[config.mk]
export PLATFORM = ihp-sg13g2
export DESIGN_NAME = keypad_entry_ctrl_flat
export DESIGN_NICKNAME = d
export VERILOG_FILES = /design/src/rtl/keypad_entry_ctrl_if.sv /design/src/rtl/keypad_entry_ctrl.sv /design/src/flat_wrapper.sv
export SDC_FILE = /design/constraint.sdc
export NUM_CORES = 1
export LEC_CHECK = 0
export ABC_AREA = 1
export BUFFER_PORTS_ARGS = -buffer_cell sg13g2_buf_2
export CORE_MARGIN = 20
export CORE_UTILIZATION = 55
export DETAILED_ROUTE_END_ITERATION = 10
export HOLD_SLACK_MARGIN = 0.15
export PLACE_DENSITY = 0.91
export RECOVER_POWER = 100
export SLEW_MARGIN = 10
export SYNTH_ARGS = -nofsm -noshare
export SYNTH_HDL_FRONTEND = slang
export SYNTH_SLANG_ARGS = --single-unit
export TNS_END_PERCENT = 20
[constraint.sdc]
create_clock -name clk -period 1.3 [get_ports clk]
set_input_delay 0.065 -clock clk [delete_from_list [all_inputs] [get_ports clk]]
set_output_delay 0.065 -clock clk [all_outputs]
set_load 0.01 [all_outputs]
[src/rtl/keypad_entry_ctrl_if.sv]
// ============================================================================
// Module      : keypad_entry_ctrl_if
// Description : Encoder-side and downstream-side signal bundle for the
//               keypad entry controller.
// Revision    : 1.0 - initial release
// ============================================================================
`default_nettype none

interface keypad_entry_ctrl_if #(
    parameter int DIGITS = 4
) ();
    localparam int c_cnt_w = $clog2(DIGITS + 1);

    logic [3:0]          bcd_in;
    logic                valid_in;
    logic                enter;
    logic                clear;
    logic                code_ack;
    logic                enc_enablen;
    logic [4*DIGITS-1:0] code;
    logic [c_cnt_w-1:0]  digit_count;
    logic                key_strobe;
    logic                code_valid;
    logic                entry_error;

    modport master (
        output bcd_in, valid_in, enter, clear, code_ack,
        input  enc_enablen, code, digit_count, key_strobe, code_valid, entry_error
    );

    modport slave (
        input  bcd_in, valid_in, enter, clear, code_ack,
        output enc_enablen, code, digit_count, key_strobe, code_valid, entry_error
    );
endinterface

`default_nettype wire

[src/rtl/keypad_entry_ctrl.sv]
// ============================================================================
// Module      : keypad_entry_ctrl
// Description : Debounces keypad encoder digits and assembles a BCD code that
//               is handed downstream with a valid/ack handshake.
// Revision    : 1.0 - initial release
// ============================================================================
`default_nettype none

module keypad_entry_ctrl #(
    parameter int DIGITS          = 4,
    parameter int DEBOUNCE_CYCLES = 4
) (
    input  logic               clk,
    input  logic               rst_n,
    keypad_entry_ctrl_if.slave bus
);
    localparam int c_code_w = 4 * DIGITS;
    localparam int c_cnt_w  = $clog2(DIGITS + 1);
    localparam int c_db_w   = $clog2(DEBOUNCE_CYCLES + 1);

    localparam logic [c_cnt_w-1:0] c_full    = c_cnt_w'(DIGITS);
    localparam logic [c_db_w-1:0]  c_db_last = c_db_w'(DEBOUNCE_CYCLES - 1);

    typedef enum logic [2:0] {
        S_IDLE     = 3'd0,
        S_DEBOUNCE = 3'd1,
        S_CAPTURE  = 3'd2,
        S_RELEASE  = 3'd3,
        S_DONE     = 3'd4
    } state_t;

    state_t              state_q, state_d;
    logic                v_meta_q, v_s_q;
    logic [3:0]          b_meta_q, b_s_q;
    logic [3:0]          cand_q, cand_d;
    logic [c_db_w-1:0]   db_cnt_q, db_cnt_d;
    logic [c_code_w-1:0] code_q, code_d;
    logic [c_cnt_w-1:0]  count_q, count_d;
    logic                strobe_q, strobe_d;
    logic                valid_q, valid_d;
    logic                error_q, error_d;
    logic                enablen_q, enablen_d;

    // Encoder outputs are asynchronous to clk; only the second stage is used.
    always_ff @(posedge clk or negedge rst_n) begin
        if (!rst_n) begin
            v_meta_q <= 1'b0;
            v_s_q    <= 1'b0;
            b_meta_q <= 4'd0;
            b_s_q    <= 4'd0;
        end else begin
            v_meta_q <= bus.valid_in;
            v_s_q    <= v_meta_q;
            b_meta_q <= bus.bcd_in;
            b_s_q    <= b_meta_q;
        end
    end

    always_ff @(posedge clk or negedge rst_n) begin
        if (!rst_n) begin
            state_q   <= S_IDLE;
            cand_q    <= 4'd0;
            db_cnt_q  <= '0;
            code_q    <= '0;
            count_q   <= '0;
            strobe_q  <= 1'b0;
            valid_q   <= 1'b0;
            error_q   <= 1'b0;
            enablen_q <= 1'b0;
        end else begin
            state_q   <= state_d;
            cand_q    <= cand_d;
            db_cnt_q  <= db_cnt_d;
            code_q    <= code_d;
            count_q   <= count_d;
            strobe_q  <= strobe_d;
            valid_q   <= valid_d;
            error_q   <= error_d;
            enablen_q <= enablen_d;
        end
    end

    always_comb begin
        state_d  = state_q;
        cand_d   = cand_q;
        db_cnt_d = db_cnt_q;
        code_d   = code_q;
        count_d  = count_q;
        strobe_d = 1'b0;
        error_d  = 1'b0;

        unique case (state_q)
            S_IDLE: begin
                if (v_s_q) begin
                    cand_d   = b_s_q;
                    db_cnt_d = c_db_w'(1);
                    state_d  = (DEBOUNCE_CYCLES == 1) ? S_CAPTURE : S_DEBOUNCE;
                end else if (bus.enter) begin
                    if (count_q == c_full) begin
                        state_d = S_DONE;
                    end else begin
                        error_d = 1'b1;
                    end
                end
            end
            S_DEBOUNCE: begin
                if (v_s_q && (b_s_q == cand_q)) begin
                    if (db_cnt_q >= c_db_last) begin
                        state_d = S_CAPTURE;
                    end else begin
                        db_cnt_d = db_cnt_q + 1'b1;
                    end
                end else begin
                    state_d = S_IDLE;
                end
            end
            S_CAPTURE: begin
                state_d  = S_RELEASE;
                db_cnt_d = '0;
            end
            S_RELEASE: begin
                if (v_s_q) begin
                    db_cnt_d = '0;
                end else if (db_cnt_q >= c_db_last) begin
                    state_d = S_IDLE;
                end else begin
                    db_cnt_d = db_cnt_q + 1'b1;
                end
            end
            S_DONE: begin
                if (bus.code_ack) begin
                    code_d  = '0;
                    count_d = '0;
                    state_d = S_IDLE;
                end
            end
            default: state_d = S_IDLE;
        endcase

        // Digit is committed on entry to CAPTURE so the outputs line up with it.
        if (state_d == S_CAPTURE) begin
            if (count_q < c_full) begin
                code_d      = code_q << 4;
                code_d[3:0] = cand_d;
                count_d     = count_q + 1'b1;
                strobe_d    = 1'b1;
            end else begin
                error_d = 1'b1;
            end
        end

        if (bus.clear) begin
            state_d  = S_IDLE;
            code_d   = '0;
            count_d  = '0;
            strobe_d = 1'b0;
            error_d  = 1'b0;
        end

        valid_d   = (state_d == S_DONE);
        enablen_d = (state_d == S_DONE);
    end

    assign bus.code        = code_q;
    assign bus.digit_count = count_q;
    assign bus.key_strobe  = strobe_q;
    assign bus.code_valid  = valid_q;
    assign bus.entry_error = error_q;
    assign bus.enc_enablen = enablen_q;

endmodule

`default_nettype wire

[src/flat_wrapper.sv]
// flat-port wrapper written by rule: the top's interface ports become plain ports
module keypad_entry_ctrl_flat 
#(
    parameter int DIGITS          = 4,
    parameter int DEBOUNCE_CYCLES = 4
)
  (clk, rst_n, bus_bcd_in, bus_valid_in, bus_enter, bus_clear, bus_code_ack, bus_enc_enablen, bus_code, bus_digit_count, bus_key_strobe, bus_code_valid, bus_entry_error);
  keypad_entry_ctrl_if #(.DIGITS(DIGITS)) bus_i ();
  input  logic clk;
  input  logic rst_n;
  input wire logic [$bits(bus_i.bcd_in)-1:0] bus_bcd_in;
  input wire logic [$bits(bus_i.valid_in)-1:0] bus_valid_in;
  input wire logic [$bits(bus_i.enter)-1:0] bus_enter;
  input wire logic [$bits(bus_i.clear)-1:0] bus_clear;
  input wire logic [$bits(bus_i.code_ack)-1:0] bus_code_ack;
  output wire logic [$bits(bus_i.enc_enablen)-1:0] bus_enc_enablen;
  output wire logic [$bits(bus_i.code)-1:0] bus_code;
  output wire logic [$bits(bus_i.digit_count)-1:0] bus_digit_count;
  output wire logic [$bits(bus_i.key_strobe)-1:0] bus_key_strobe;
  output wire logic [$bits(bus_i.code_valid)-1:0] bus_code_valid;
  output wire logic [$bits(bus_i.entry_error)-1:0] bus_entry_error;
  assign bus_i.bcd_in = bus_bcd_in;
  assign bus_i.valid_in = bus_valid_in;
  assign bus_i.enter = bus_enter;
  assign bus_i.clear = bus_clear;
  assign bus_i.code_ack = bus_code_ack;
  assign bus_enc_enablen = bus_i.enc_enablen;
  assign bus_code = bus_i.code;
  assign bus_digit_count = bus_i.digit_count;
  assign bus_key_strobe = bus_i.key_strobe;
  assign bus_code_valid = bus_i.code_valid;
  assign bus_entry_error = bus_i.entry_error;
  keypad_entry_ctrl #(.DIGITS(DIGITS), .DEBOUNCE_CYCLES(DEBOUNCE_CYCLES)) u_core (.clk(clk), .rst_n(rst_n), .bus(bus_i));
endmodule
[ihp-sg13g2_excerpts/config.mk]
# Some lines of ihp-sg13g2/config.mk
# The design's config.mk overrides what is set with ?=.
export DONT_USE_CELLS += \
sg13g2_lgcp_1 \
sg13g2_sighold \
sg13g2_slgcp_1 \
sg13g2_dfrbp_2
export IO_PLACER_V ?= Metal2
export IO_PLACER_H ?= Metal3
export MIN_ROUTING_LAYER    ?= Metal2
export MAX_ROUTING_LAYER    ?= Metal5
[ihp-sg13g2_excerpts/tech.lef]
# Some lines of ihp-sg13g2/lef/sg13g2_tech.lef
LAYER Metal1
  TYPE ROUTING ;
  DIRECTION HORIZONTAL ;
  PITCH 0.42 ;
  WIDTH 0.16 ;
END Metal1
LAYER Metal2
  TYPE ROUTING ;
  DIRECTION VERTICAL ;
  PITCH 0.48 ;
  WIDTH 0.20 ;
END Metal2
LAYER Metal3
  TYPE ROUTING ;
  DIRECTION HORIZONTAL ;
  PITCH 0.42 ;
  WIDTH 0.20 ;
END Metal3
LAYER Metal4
  TYPE ROUTING ;
  DIRECTION VERTICAL ;
  PITCH 0.48 ;
  WIDTH 0.20 ;
END Metal4
LAYER Metal5
  TYPE ROUTING ;
  DIRECTION HORIZONTAL ;
  PITCH 0.42 ;
  WIDTH 0.20 ;
END Metal5
# Some lines of ihp-sg13g2/lef/sg13g2_stdcell.lef
SITE CoreSite
  CLASS CORE ;
  SIZE 0.48 BY 3.78 ;
END CoreSite
[ihp-sg13g2_excerpts/setRC.tcl]
# Some lines of ihp-sg13g2/setRC.tcl
# Resistance in kohm and capacitance in pF, per um of wire. Final timing uses extracted values instead.
set_layer_rc -layer Metal2 -resistance 2.53519E-03 -capacitance 1.69121E-04
set_layer_rc -layer Metal3 -resistance 1.54329E-03 -capacitance 1.82832E-04
set_layer_rc -layer Metal4 -resistance 6.31424E-04 -capacitance 1.66454E-04
set_layer_rc -layer Metal5 -resistance 6.84051E-04 -capacitance 8.57431E-05
set_wire_rc -signal -resistance 2.07259E-03 -capacitance 1.73072E-04
set_wire_rc -clock -resistance 2.48603E-03 -capacitance 1.44812E-04
[ihp-sg13g2_excerpts/cells.lib]
/* An excerpt, not the whole library; the values are those that the flow read. It holds, for a
   selection of cell families, the type with the most instances after synthesis (run 1). Some cells
   of the worst setup path after layout (run 1) are included. Some of that path's arcs have their
   delay table, in full. Everything else is left out. */
/* ihp-sg13g2/lib/sg13g2_stdcell_typ_1p20V_25C.lib */
library (sg13g2_stdcell_typ_1p20V_25C) {
  delay_model : table_lookup;
  capacitive_load_unit (1,pf);
  leakage_power_unit : "1pW";
  time_unit : "1ns";
  voltage_unit : "1V";
  nom_temperature : 25;
  nom_voltage : 1.2;
  operating_conditions (sg13g2_stdcell_typ_1p20V_25C) {
    process : 1;
    temperature : 25;
    voltage : 1.2;
  }
  lu_table_template (TIMING_DELAY_7x7ds1) {
    variable_1 : input_net_transition;
    variable_2 : total_output_net_capacitance;
  }
  cell (sg13g2_dfrbpq_1) {
    area : 48.9888;
    cell_leakage_power : 510.516;
    pin (Q) {
      direction : "output";
      function : "IQ";
    }
    pin (CLK) {
      direction : "input";
      capacitance : 0.00276968;
      rise_capacitance : 0.00296935;
      fall_capacitance : 0.00253673;
    }
    pin (D) {
      direction : "input";
      capacitance : 0.00141962;
      rise_capacitance : 0.00140953;
      fall_capacitance : 0.00142972;
    }
    pin (RESET_B) {
      direction : "input";
      capacitance : 0.00508666;
      rise_capacitance : 0.00509659;
      fall_capacitance : 0.00507838;
    }
    ff (IQ,IQN) {
      clear : "RESET_B'";
      clocked_on : "CLK";
      next_state : "D";
    }
  }
  cell (sg13g2_inv_1) {
    area : 5.4432;
    cell_leakage_power : 63.0032;
    pin (Y) {
      direction : "output";
      function : "!(A)";
    }
    pin (A) {
      direction : "input";
      capacitance : 0.00286745;
      rise_capacitance : 0.0029192;
      fall_capacitance : 0.00281571;
    }
  }
  cell (sg13g2_inv_4) {
    area : 10.8864;
    pin (Y) {
      direction : "output";
      function : "!(A)";
      timing () {
        related_pin : "A";
        timing_sense : negative_unate;
        timing_type : combinational;
        cell_fall (TIMING_DELAY_7x7ds1) {
          index_1 ("0.0186, 0.0966, 0.174, 0.3294, 0.6408, 1.263, 2.5074");
          index_2 ("0.001, 0.0936, 0.156, 0.2592, 0.432, 0.72, 1.2");
          values ( \
            "0.0162646, 0.0721143, 0.106943, 0.164463, 0.260761, 0.421334, 0.688736", \
            "0.0319803, 0.117677, 0.155566, 0.214491, 0.310953, 0.471342, 0.73874", \
            "0.0399339, 0.151627, 0.196367, 0.260684, 0.359729, 0.520436, 0.787565", \
            "0.0498548, 0.202455, 0.260076, 0.338028, 0.4494, 0.616963, 0.884761", \
            "0.0632911, 0.277363, 0.355427, 0.458509, 0.59727, 0.791468, 1.07765", \
            "0.0809626, 0.381209, 0.492814, 0.63427, 0.822692, 1.06998, 1.41155", \
            "0.10351, 0.516585, 0.67809, 0.883321, 1.14304, 1.48649, 1.93155" \
          );
        }
      }
    }
    pin (A) {
      direction : "input";
      capacitance : 0.0112211;
      rise_capacitance : 0.0114223;
      fall_capacitance : 0.0110198;
    }
  }
  cell (sg13g2_nand3_1) {
    area : 9.072;
    cell_leakage_power : 87.1848;
    pin (Y) {
      direction : "output";
      function : "!(A*B*C)";
      timing () {
        related_pin : "A";
        timing_sense : negative_unate;
        timing_type : combinational;
        cell_fall (TIMING_DELAY_7x7ds1) {
          index_1 ("0.0186, 0.0966, 0.174, 0.3294, 0.6408, 1.263, 2.5074");
          index_2 ("0.001, 0.0234, 0.039, 0.0648, 0.108, 0.18, 0.3");
          values ( \
            "0.0439296, 0.180243, 0.273306, 0.426913, 0.684112, 1.11264, 1.82685", \
            "0.0694206, 0.217081, 0.310674, 0.464647, 0.722055, 1.15111, 1.86538", \
            "0.0856332, 0.252329, 0.347774, 0.502035, 0.759518, 1.18809, 1.90242", \
            "0.108146, 0.311207, 0.416124, 0.575859, 0.834069, 1.2623, 1.97746", \
            "0.140848, 0.401689, 0.527262, 0.708536, 0.98259, 1.41476, 2.12781", \
            "0.187646, 0.531913, 0.692326, 0.915855, 1.23504, 1.70455, 2.43509", \
            "0.254861, 0.712685, 0.926169, 1.21319, 1.61689, 2.17871, 2.99382" \
          );
        }
      }
    }
    pin (A) {
      direction : "input";
      capacitance : 0.00287977;
      rise_capacitance : 0.00291574;
      fall_capacitance : 0.0028438;
    }
    pin (B) {
      direction : "input";
      capacitance : 0.00300949;
      rise_capacitance : 0.00311491;
      fall_capacitance : 0.00290407;
    }
    pin (C) {
      direction : "input";
      capacitance : 0.00297917;
      rise_capacitance : 0.00310025;
      fall_capacitance : 0.00285809;
    }
  }
  cell (sg13g2_nor2_1) {
    area : 7.2576;
    cell_leakage_power : 82.9235;
    pin (Y) {
      direction : "output";
      function : "!(A+B)";
    }
    pin (A) {
      direction : "input";
      capacitance : 0.00304068;
      rise_capacitance : 0.00301218;
      fall_capacitance : 0.00306918;
    }
    pin (B) {
      direction : "input";
      capacitance : 0.00291906;
      rise_capacitance : 0.00299277;
      fall_capacitance : 0.00284534;
    }
  }
  cell (sg13g2_o21ai_1) {
    area : 9.072;
    pin (Y) {
      direction : "output";
      function : "!((A1+A2)*B1)";
      timing () {
        related_pin : "A1";
        timing_sense : negative_unate;
        timing_type : combinational;
        cell_rise (TIMING_DELAY_7x7ds1) {
          index_1 ("0.0186, 0.0966, 0.174, 0.3294, 0.6408, 1.263, 2.5074");
          index_2 ("0.001, 0.0234, 0.039, 0.0648, 0.108, 0.18, 0.3");
          values ( \
            "0.0668415, 0.223627, 0.330984, 0.508018, 0.804765, 1.29807, 2.12143", \
            "0.0953483, 0.256032, 0.363672, 0.540956, 0.837477, 1.33134, 2.15476", \
            "0.113884, 0.283765, 0.391799, 0.569293, 0.86581, 1.36012, 2.18272", \
            "0.14018, 0.334521, 0.447091, 0.626565, 0.923634, 1.41808, 2.24234", \
            "0.177062, 0.419033, 0.545726, 0.737104, 1.04045, 1.5361, 2.35958", \
            "0.230108, 0.545586, 0.69841, 0.92049, 1.25197, 1.76604, 2.59242", \
            "0.311662, 0.729801, 0.929623, 1.20332, 1.59581, 2.17108, 3.04503" \
          );
        }
      }
    }
    pin (A1) {
      direction : "input";
      capacitance : 0.00337155;
      rise_capacitance : 0.00346418;
      fall_capacitance : 0.00327892;
    }
    pin (A2) {
      direction : "input";
      capacitance : 0.0033406;
      rise_capacitance : 0.00352754;
      fall_capacitance : 0.00315366;
    }
    pin (B1) {
      direction : "input";
      capacitance : 0.00320963;
      rise_capacitance : 0.00329962;
      fall_capacitance : 0.00311964;
    }
  }
}
# ---- Word level (Yosys, flattened, before mapping)
# Index checks and enable logic that the tools add are counted.
dict set report op_classes {
  add_sub_neg 2
  magnitude_cmp 2
  n_eq_ne 10
  muxes 37
  n_reduce_logical 4
}
# operator count
set op_table {}
lappend op_table {{16-bit 2-to-1 mux} 5}
lappend op_table {{3-bit 2-to-1 mux} 18}
lappend op_table {{3-bit case mux with 5 select lines} 1}
lappend op_table {{3-bit case mux with 4 select lines} 1}
lappend op_table {{1-bit 2-to-1 mux} 10}
lappend op_table {{3-bit by 2-bit == test with 1-bit output, second input constant} 3}
lappend op_table {{3-bit == test, second input constant} 3}
lappend op_table {{4-bit 2-to-1 mux} 2}
lappend op_table {{3-bit by 1-bit adder with 3-bit output, second input constant} 2}
lappend op_table {{4-bit == test} 1}
lappend op_table {{2-bit by 1-bit != test with 1-bit output, second input constant} 2}
lappend op_table {{4-bit nonzero test} 1}
lappend op_table {{3-bit by 1-bit == test with 1-bit output, second input constant} 1}
lappend op_table {{3-bit by 2-bit greater-or-equal comparator with 1-bit output, second input constant} 1}
lappend op_table {{3-bit zero test} 1}
lappend op_table {{3-bit < comparator, second input constant} 1}
lappend op_table {{3-bit AND reduction} 1}
lappend op_table {{1-bit logical AND} 1}
dict set report totals {
  ff_bits 42
  in_bits 10
  out_inout_bits 23
  elab_cells 67
}

# ---- Depth between registers and ports, before layout
# Gate-level depths: netlist (run 1).
dict set report depth {
  depth_word 8
  ltp_mapped 10
  mapped_depth_nobuf 8
}

# ---- Least setup slack after synthesis (run 1)
# OpenSTA, ideal clock, no wires.
dict set report synth_timing {
  path_kind {register to register}
  start {register u_core.db_cnt_q[0]}
  end {register u_core.code_q[10], in the netlist u_core.bus.code[10]}
  setup_ns 0.118
  t_arrival_ns 0.947
  required_time_ns 1.182
  setup_slack_ns 0.235
  path_stages_with_launch 8
  path_buffers 1
  path_cell_list {dfrbpq_1 > inv_4 > o21ai_1 > inv_2 > nor3_2 > buf_8 > nand3_1 > nand2_1}
}
dict set report synth_via {
  elab_chain_len 7
}
# element line
set synth_rtl {}
lappend synth_rtl {{from (decl)} keypad_entry_ctrl.sv:36} ;# logic [c_db_w-1:0] db_cnt_q, db_cnt_d;
lappend synth_rtl {{from (signal assigned)} keypad_entry_ctrl.sv:73} ;# db_cnt_q <= db_cnt_d;
lappend synth_rtl {{3-bit by 2-bit greater-or-equal comparator with 1-bit output (*)} {keypad_entry_ctrl.sv:108, keypad_entry_ctrl.sv:124}}
lappend synth_rtl {{3-bit 2-to-1 mux, on equally long branches} {keypad_entry_ctrl.sv:124, keypad_entry_ctrl.sv:108}}
lappend synth_rtl {{3-bit 2-to-1 mux, on equally long branches} {keypad_entry_ctrl.sv:122, keypad_entry_ctrl.sv:107}}
lappend synth_rtl {{3-bit case mux with 5 select lines (*)} keypad_entry_ctrl.sv:92} ;# unique case (state_q)
lappend synth_rtl {{3-bit by 2-bit == test with 1-bit output (*)} keypad_entry_ctrl.sv:141} ;# if (state_d == S_CAPTURE) begin
lappend synth_rtl {{16-bit 2-to-1 mux (*)} keypad_entry_ctrl.sv:141}
lappend synth_rtl {{16-bit 2-to-1 mux (*)} keypad_entry_ctrl.sv:152} ;# if (bus.clear) begin
lappend synth_rtl {{via u_core.code_d[10]} keypad_entry_ctrl.sv:37} ;# logic [c_code_w-1:0] code_q, code_d;
lappend synth_rtl {{to (signal assigned)} keypad_entry_ctrl.sv:74} ;# code_q <= code_d;
lappend synth_rtl {{to (decl)} keypad_entry_ctrl.sv:37}
# The timed path passes the listed nets; every way through them passes the cells marked *.
# A chain may end at the register's enable or synchronous reset.

# ---- Worst setup path after layout (run 1)
dict set report layout_timing {
  start {register u_core.db_cnt_q[0]}
  end {register u_core.code_q[6], in the netlist u_core.bus.code[6]}
}
# Same word-level chain as after synthesis.

# ---- Cells and area after synthesis (run 1), for the excerpt's cell types
# cell_type count area_um2
set synth_cell_usage {}
lappend synth_cell_usage {nand3_1 44 399.2}
lappend synth_cell_usage {dfrbpq_1 41 2008.5}
lappend synth_cell_usage {inv_1 13 70.8}
lappend synth_cell_usage {nor2_1 9 65.3}
lappend synth_cell_usage {o21ai_1 8 72.6}
lappend synth_cell_usage {inv_4 1 10.9}
lappend synth_cell_usage {{types not in the excerpt (18)} 73 691.2}
lappend synth_cell_usage {{all cells} 189 3318.5}

# ---- Worst setup path after layout (run 1), arc by arc
# With extracted wires. A load is pins plus wire; the timer also models wire resistance, so a delay can differ from the table's value at that load.
dict set report layout_launch {
  path_kind {register to register}
  launch_clk_at_ns 0.2201
}
# cell_type pins edges wire_delay_in_ns input_slew_ns fanout load_cap_pF cell_delay_ns
set layout_path_arcs {}
lappend layout_path_arcs {dfrbpq_1 {CLK -> Q} {rise -> rise} 0.0000 0.0434 3 0.0206 0.2255}
lappend layout_path_arcs {inv_4 {A -> Y} {rise -> fall} 0.0002 0.0910 3 0.0133 0.0419}
lappend layout_path_arcs {o21ai_1 {A1 -> Y} {fall -> rise} 0.0001 0.0276 5 0.0250 0.2381}
lappend layout_path_arcs {inv_2 {A -> Y} {rise -> fall} 0.0004 0.2707 2 0.0133 0.0853}
lappend layout_path_arcs {nor3_2 {B -> Y} {fall -> rise} 0.0002 0.0630 3 0.0108 0.1229}
lappend layout_path_arcs {buf_1 {A -> X} {rise -> rise} 0.0001 0.1071 8 0.0379 0.1923}
lappend layout_path_arcs {nand3_1 {A -> Y} {rise -> fall} 0.0006 0.1599 1 0.0091 0.1414}
lappend layout_path_arcs {nand2_1 {A -> Y} {fall -> rise} 0.0001 0.1144 1 0.0036 0.0567}
dict set report layout_capture {
  t_arrival_ns 1.3261
  required_time_ns 1.4040
  setup_slack_ns 0.0779
}

==> reports/metrics.csv, run 1 <==
metric,value,unit
syn_avg_cell_area,17.6,um2
slew_viol_final,0,
grt_pass1_wl,9230,um
cap_violations,0,
path_clk_slew,0.04,ns
root_buffer,buf_4,
gp_congestion,0.506,
ys_warn_count,1,
io_pins,33,
cts-htree-levels,3,
fin_crit,1.22,ns
grt_pass1_vias,1517,
worst_pin_slew,0.271,ns
grt_start_max_net_pins,9,
routed-wl-metal3,2480,um
nets,263,
drtIter0Drc,72,
numCtsBuffers,9,
layout-drive-gt1-share,11.2,%
ir_worst_vdd,5280,uV
drc,0,
leakage,123,nW
die_h,118,um
syn_area,3320,um2
ant_nets,0,
routedWlPerCell,22.7,um
cp_slowest_stage_delay,0.24,ns
crit_fanout,8,
grt.overflow.total,0,
finalPower,0.00246,W
tap-cell-count,0,
slowest_stage,o21ai_1,
ys_top_cells_by_area,"dfrbpq_1 61%, nand3_1 12%, nand2_1 7.4%, a21oi_1 2.2%, o21ai_1 2.2%",
crit_chain,"inv_4, o21ai_1, inv_2, nor3_2, buf_1, nand3_1, nand2_1",
dp_hpwl,4390,um
yosys.area.top_type,dfrbpq_1,
start_util,59.8,%
start_kind,register,
portBuffers,32,
dr_total_vias,1512,
routed_wl,5850,um
clock_latency,0.22,ns
min_period_over_period,94.0,%
clockBufferDepth,2,
hold_path.class,reg2reg,
power-per-cell-area,625,nW/um2
n_fill_cell,264,
timing.hold.ws,0.196,ns
finClkSkew,0.00315,ns
rsz0062_at_grt,false,
crit_arrival,1.33,ns
outcome,"finished, final reports clean",
path_class,reg2reg,
metal2Wirelength,3160,um
synth_nets,199,
tritoncts,done,
cp.required,1.40,ns
die_w,118,um
ys_seq_area_share,60.5,%
dieArea,13800,um2
routed_via_density,5.86,
route.metal4.wl,213,um
fmax,0.818,GHz
setup_viol,0,
endpoint_kind,register,
synth_seq_cells,41,
synth_most_common_cell,nand3_1,
synth_ff_type,dfrbpq_1,
grt_usage,5.99,%
synth.distinct_cells,24,
finalSetupTns,0,ns
core,5550,um2
grt_antenna_before_repair,0,
synth_top_area_share,60.5,%
maxSlewHeadroom,89.2,%
area_growth,18.6,%
fanout_violations,0,
syn_inst,189,
antenna_cells,0,
dr.pass1.iters,4,
yosys-top-cells-count,"44 x nand3_1, 41 x dfrbpq_1, 34 x nand2_1, 13 x inv_1, 9 x nor2_1",
cts_sinks,41,
final_util,70.9,%
row_count,19,
hold_viol_final,0,
layer usage:
layer	share of wire [%]	up-vias	track usage (%)
Metal1	-	795	-
Metal4	3.6	0	0
Metal5	0	-	0
Metal2	54	674	15.5
Metal3	42	43	9.25
flip-flops by register name, indices dropped and copies added (netlist names):
signal and count:
u_core.bus.code 16, u_core.b_meta_q 4, u_core.b_s_q 4, u_core.cand_q 4, u_core.bus.digit_count 3, u_core.db_cnt_q 3
u_core.state_q 3, u_core.bus.entry_error 1, u_core.bus.key_strobe 1, u_core.v_meta_q 1, u_core.v_s_q 1
repair_timing:
action,CTS,global route
endpoints found under the hold margin,16,0
setup buffers,0,1
endpoints found under the setup margin,0,13
hold buffers,10,0
gates resized for setup,0,0
cells by family after synthesis:
family          after synthesis  share of synthesized area (%)
compound gates               18                           5.14
xor+xnor                      3                           1.31
buf+inv                      26                           6.51
flops                        41                           60.5
mux                           2                           1.09
simple gates                 99                           25.4
cells in the final DEF (no fill, tap or decap), drive strengths merged:
cell type and n:
a21oi 9, a22oi 1, and2 2, and4 1, buf 60, dfrbpq 41
dlygate4sd3 10, inv 25, mux2 2, nand2 34, nand3 44, nand4 2
nor2 9, nor2b 2, nor3 5, o21ai 8, xnor2 2, xor2 1
layout make-up:
class / instances / area, um2 / share of cell area (%)
repair buffers: 61 / 555 / 14.1
multi-input cells: 122 / 1090 / 27.8
clock inverters: 7 / 38.1 / 0.968
flip-flops and latches: 41 / 2010 / 51.0
clock buffers: 9 / 131 / 3.32
inverters: 18 / 111 / 2.81
power by group:
group,internal (W),switching [W]
sequential,0.00174,0.0000186
clock,0.000270,0.000286
combinational,0.0000628,0.0000850
total,0.00207,0.000389
per-stage QoR:
| stage | instance area, um2 | setup slack (ns) | cells |
|---|---|---|---|
| 2_1_floorplan | 3320 | 0.235 | 189 |
| 3_3_place_gp | 3640 | 0.123 | 231 |
| 3_5_place_dp | 3640 | 0.0942 | 231 |
| 4_1_cts | 3970 | 0.0716 | 257 |
| 5_1_grt | 3940 | 0.00104 | 258 |
| 6_report | 3940 | 0.0779 | 258 |
final timing paths:
kind                       slack [ns]                  end  cells past startpoint                from
min in group asynchronous        0.51  u_core.bus.code[11]                      2               rst_n
hold / removal                   0.20      u_core.b_s_q[0]                      0  u_core.b_meta_q[0]
setup / recovery                 0.08   u_core.bus.code[6]                      7  u_core.db_cnt_q[0]
setup reg to reg                 0.08   u_core.bus.code[6]                      7  u_core.db_cnt_q[0]
hold reg to reg                  0.20      u_core.b_s_q[0]                      0  u_core.b_meta_q[0]
max in group asynchronous        0.37   u_core.b_meta_q[1]                      4               rst_n
critical path: cells and delay by family (launching register included):
family | cells | cell delay, ns
and+or+nand+nor | 3 | 0.32
buffers and inverters | 3 | 0.32
AOI/OAI and AO/OA | 1 | 0.24
DFF | 1 | 0.23
Power figures use the tool's default switching activity.
==> run 2: changes to the inputs <==
--- a/config.mk
+++ b/config.mk
@@ -8,10 +8,11 @@
 export ABC_AREA = 1
 export BUFFER_PORTS_ARGS = -buffer_cell sg13g2_buf_2
 export CORE_MARGIN = 20
-export CORE_UTILIZATION = 55
+export CORE_UTILIZATION = 57
+export CTS_BUF_LIST = sg13g2_buf_4
 export DETAILED_ROUTE_END_ITERATION = 10
 export HOLD_SLACK_MARGIN = 0.15
-export PLACE_DENSITY = 0.91
+export PLACE_DENSITY = 0.93
 export RECOVER_POWER = 100
 export SLEW_MARGIN = 10
 export SYNTH_ARGS = -nofsm -noshare
==> reports/metrics.csv, run 2 (synthesized netlist as in run 1, its figures left out) <==
metric,value,unit
outcome,"finished, final reports clean",
tap-cell-count,0,
grt_start_max_net_pins,9,
dr_total_vias,1515,
path_clk_slew,0.05,ns
reg2reg_depth,5,
routed_wl,5860,um
fanout_violations,0,
drtIter0Drc,66,
route.metal4.wl,216,um
hold_path.class,reg2reg,
clock_latency,0.23,ns
min_to,u_core.b_s_q[2],
timing.hold.ws,0.195,ns
r2r-start,u_core.state_q[1],
leakage,117,nW
fin_crit,1.20,ns
cts-htree-levels,3,
fmax,0.832,GHz
nets,263,
slew_viol_final,0,
crit_start,u_core.state_q[1],
reg2reg_slack,0.1,ns
io_pins,33,
finalSetupTns,0,ns
finClkSkew,0.00752,ns
dr.pass1.iters,6,
grt_usage,6.30,%
hold_viol_final,0,
routedWlPerCell,22.7,um
cts_sinks,41,
layout-drive-gt1-share,11.6,%
antenna_cells,0,
gp_congestion,0.523,
numCtsBuffers,9,
ir_worst_vdd,5070,uV
die_w,116,um
core,5450,um2
place_inst,232,
die_h,116,um
power-per-cell-area,626,nW/um2
row_count,19,
metal2Wirelength,3240,um
hp-start,u_core.b_meta_q[2],
worst_pin_slew,0.257,ns
n_fill_cell,247,
portBuffers,32,
grt.overflow.total,0,
routed-wl-metal3,2410,um
drc,0,
tritoncts,done,
dieArea,13500,um2
mostFrequentLayoutCell,nand3_1,
crit_fanout,6,
grt_antenna_before_repair,0,
grt_pass1_wl,9530,um
area_growth,19.0,%
min_period_over_period,92.4,%
fin_cells,258,
clockBufferDepth,2,
ant_nets,0,
r2r_end,u_core.state_q[2],
cp.required,1.41,ns
routed_via_density,5.87,
start_kind,register,
rsz0062_at_grt,false,
maxSlewHeadroom,89.7,%
setup_viol,0,
root_buffer,buf_4,
crit_arrival,1.32,ns
path_class,reg2reg,
worstHoldPathCells,0,
largest_reg_flops,16,
cap_violations,0,
start_util,60.9,%
layout_common_cells,"44 x nand3_1, 41 x dfrbpq_1, 40 x buf_1, 34 x nand2_1, 20 x inv_1",
endpoint_kind,register,
grt_pass1_vias,1531,
dp_hpwl,4230,um
==> run 2: power breakdown <==
| part | switching [W] | total [W] | internal, W |
|---|---|---|---|
| logic | 0.0000840 | 0.000147 | 0.0000630 |
| clock network | 0.000299 | 0.000570 | 0.000270 |
| registers | 0.0000198 | 0.00176 | 0.00174 |
| total | 0.000403 | 0.00247 | 0.00207 |
==> run 2: what timing repair did <==
action                                  CTS  global route
endpoints found under the hold margin    16             0
hold buffers                             10             0
endpoints found under the setup margin    0             9
setup buffers                             0             0
resized for setup                         0             4
==> run 2: metal layers <==
layer	GRT usage, %	vias to the layer above	part of all wire [%]
Metal4	0.244	0	3.7
Metal5	0	-	0
Metal3	8.62	37	41
Metal1	-	795	-
Metal2	17.5	683	55
==> run 2: final cells by class <==
cell class	instances	area, um2	share of cell area [%]
timing repair buffer	61	553	14.0
inverter	18	111	2.80
clock buffer	9	131	3.31
multi-input combinational	122	1110	28.1
sequential	41	2010	50.8
clock inverter	7	38.1	0.965
==> run 2: worst max-delay path, stage by stage (launching register included) <==
cell,delay (ns)
dfrbpq_1,0.24
nor2_1,0.16
and4_1,0.20
a22oi_1,0.06
nor2_1,0.06
dlygate4sd3_1,0.37
==> run 2: worst max path at each step <==
stage / endpoint / depth (start not counted)
after floorplan: u_core.bus.code[10] / 7
after global placement: u_core.bus.code[10] / 8
after detailed placement: u_core.bus.code[3] / 8
after CTS: u_core.bus.code[14] / 8
after global routing: u_core.bus.code[14] / 9
final: u_core.state_q[2] / 5
==> run 2: stage by stage <==
step	util [%]	power (W)	instance area [um2]	setup slack, ns
after detailed placement	66.9	0.00191	3650	0.116
after CTS	73.0	0.00248	3980	0.0811
after global routing	72.5	0.00255	3950	0.000226
after floorplan	-	0.00185	3320	0.235
final	72.5	0.00247	3950	0.0986
after global placement	66.9	0.00190	3650	0.143
==> run 3: changes to the inputs <==
--- a/config.mk
+++ b/config.mk
@@ -8,11 +8,11 @@
 export ABC_AREA = 1
 export BUFFER_PORTS_ARGS = -buffer_cell sg13g2_buf_2
 export CORE_MARGIN = 20
-export CORE_UTILIZATION = 57
+export CORE_UTILIZATION = 61
 export CTS_BUF_LIST = sg13g2_buf_4
 export DETAILED_ROUTE_END_ITERATION = 10
 export HOLD_SLACK_MARGIN = 0.15
-export PLACE_DENSITY = 0.93
+export PLACE_DENSITY = 0.95
 export RECOVER_POWER = 100
 export SLEW_MARGIN = 10
 export SYNTH_ARGS = -nofsm -noshare
==> constraint.sdc (replaced) <==
create_clock -name clk -period 1.4 [get_ports clk]
set_input_delay 0.07 -clock clk [delete_from_list [all_inputs] [get_ports clk]]
set_output_delay 0.07 -clock clk [all_outputs]
set_load 0.01 [all_outputs]
==> reports/metrics.csv, run 3 (synthesized netlist as in run 1, its figures left out) <==
metric,value,unit
die_w,114,um
portBuffers,32,
ant_nets,0,
dpl_cell_area,3620,um2
grt.overflow.total,0,
leakage,89.2,nW
routedWlPerCell,22.6,um
routed_via_density,5.97,
endpoint_kind,register,
outcome,finished with violations,
area_growth,19.3,%
drc,0,
grt_pass1_vias,1483,
dieArea,12900,um2
fmax,0.700,GHz
dp_hpwl,4100,um
clockBufferDepth,2,
layout-drive-gt1-share,11.1,%
reg2reg_slack,-0.03,ns
r2r-start,u_core.state_q[0],
crit_fanout,7,
routed_wl,5890,um
setup_viol,2,
core,5000,um2
multi_input_area,1090,um2
crit_buf_inv,4,
path_clk_slew,0.05,ns
grt_antenna_before_repair,0,
route.metal4.wl,217,um
dr_total_vias,1559,
grt_pass1_wl,8990,um
hp-start,u_core.b_meta_q[3],
io_pins,33,
gp_congestion,0.513,
cts-htree-levels,3,
r2r_end,u_core.bus.code[10],
start_kind,register,
place_inst,229,
hold_path.class,reg2reg,
seq_area,2010,um2
cp_slowest_stage_delay,0.23,ns
cpLargestDelayFamily,simple AND/OR/NAND/NOR gates,
worstHoldPathCells,0,
fanout_violations,0,
metal2Wirelength,3190,um
root_buffer,buf_4,
worst_pin_slew,0.287,ns
largest_reg_flops,16,
finalPower,0.00229,W
clock_latency,0.23,ns
slew_viol_final,0,
reg2reg_depth,9,
nets,266,
ir_worst_vdd,11400,uV
setup_slack,-0.0285,ns
final_area,3960,um2
grt_usage,6.30,%
numCtsBuffers,9,
mostFrequentLayoutCell,nand3_1,
antenna_cells,0,
crit_arrival,1.53,ns
path_class,reg2reg,
dr.pass1.iters,4,
min_period_over_period,102,%
crit_chain,"inv_1, nor3_1, inv_1, nor3_2, nand3_1, buf_1, buf_2, nand3_1, nand2_1",
fin_cells,261,
drtIter0Drc,106,
final_util,79.2,%
fin_crit,1.43,ns
maxSlewHeadroom,88.6,%
violations,negative setup slack,
start_util,66.4,%
tritoncts,done,
row_count,18,
die_h,114,um
layout_common_cells,"44 x nand3_1, 42 x buf_1, 41 x dfrbpq_1, 34 x nand2_1, 20 x inv_1",
routed-wl-metal3,2490,um
finClkSkew,0.00944,ns
cp.required,1.50,ns
power-per-cell-area,579,nW/um2
top_layer,Metal4,
cap_violations,0,
rsz0062_at_grt,true,
grt_start_max_net_pins,9,
n_fill_cell,206,
hold_viol_final,0,
min_to,u_core.b_s_q[3],
cts_sinks,41,
slowest_stage,dfrbpq_1,
tap-cell-count,0,
-- run 3: cell types whose count changed in the layout (fill, tap and decap cells not counted) --
| cell | previous run | this run |
|---|---|---|
| buf_1 | 40 | 42 |
| nor3_1 | 1 | 3 |
| buf_2 | 11 | 12 |
| nor3_2 | 4 | 2 |
-- run 3: worst register-to-register path: cells and delay by family (launching register included) --
family / cells / stage delay, ns
buffers and inverters: 4 / 0.39
DFF: 1 / 0.23
and+or+nand+nor: 5 / 0.69
-- run 3: layout make-up --
type	count	area share (%)
Timing Repair Buffer	64	14.6
Clock buffer	9	3.30
Sequential cell	41	50.7
Inverter	18	2.80
Clock inverter	7	0.962
Multi-Input combinational cell	122	27.6
-- run 3: worst max path at each step --
stage	end	cells after the start	from
finish	u_core.bus.code[10]	9	u_core.state_q[0]
global route	u_core.bus.code[10]	9	u_core.state_q[0]
CTS	u_core.bus.code[3]	8	u_core.state_q[0]
detailed placement	u_core.bus.code[3]	8	u_core.state_q[0]
global placement	u_core.bus.code[1]	8	u_core.state_q[0]
floorplan	u_core.bus.code[10]	7	u_core.db_cnt_q[0]
-- run 3: per-layer routing --
layer   global-route usage (%)  vias to the layer above
Metal3                    9.83                       55
Metal1                       -                      804
Metal5                       0                        -
Metal4                       0                        0
Metal2                    16.2                      700
-- run 3: what timing repair did --
action                     4_1_cts  5_1_grt
setup endpoints to repair        0       11
setup buffers                    0        6
hold buffers                    10        0
gates resized for setup          0        1
hold endpoints to repair        15        0
-- run 3: power by group --
| group | internal (W) | switching (W) | total [W] |
|---|---|---|---|
| Clock | 0.000251 | 0.000275 | 0.000526 |
| Combinational | 0.0000577 | 0.0000786 | 0.000136 |
| Sequential | 0.00161 | 0.0000177 | 0.00163 |
| Total | 0.00192 | 0.000371 | 0.00229 |
-- run 3: metrics by stage --
step                      setup slack [ns]  setup TNS (ns)  hold WS, ns
after CTS                           0.0258               0        0.195
after global placement               0.123               0        0.161
after detailed placement             0.108               0        0.161
final                              -0.0285         -0.0293        0.193
after global routing               -0.0920          -0.531        0.196
after floorplan                      0.335               0        0.102
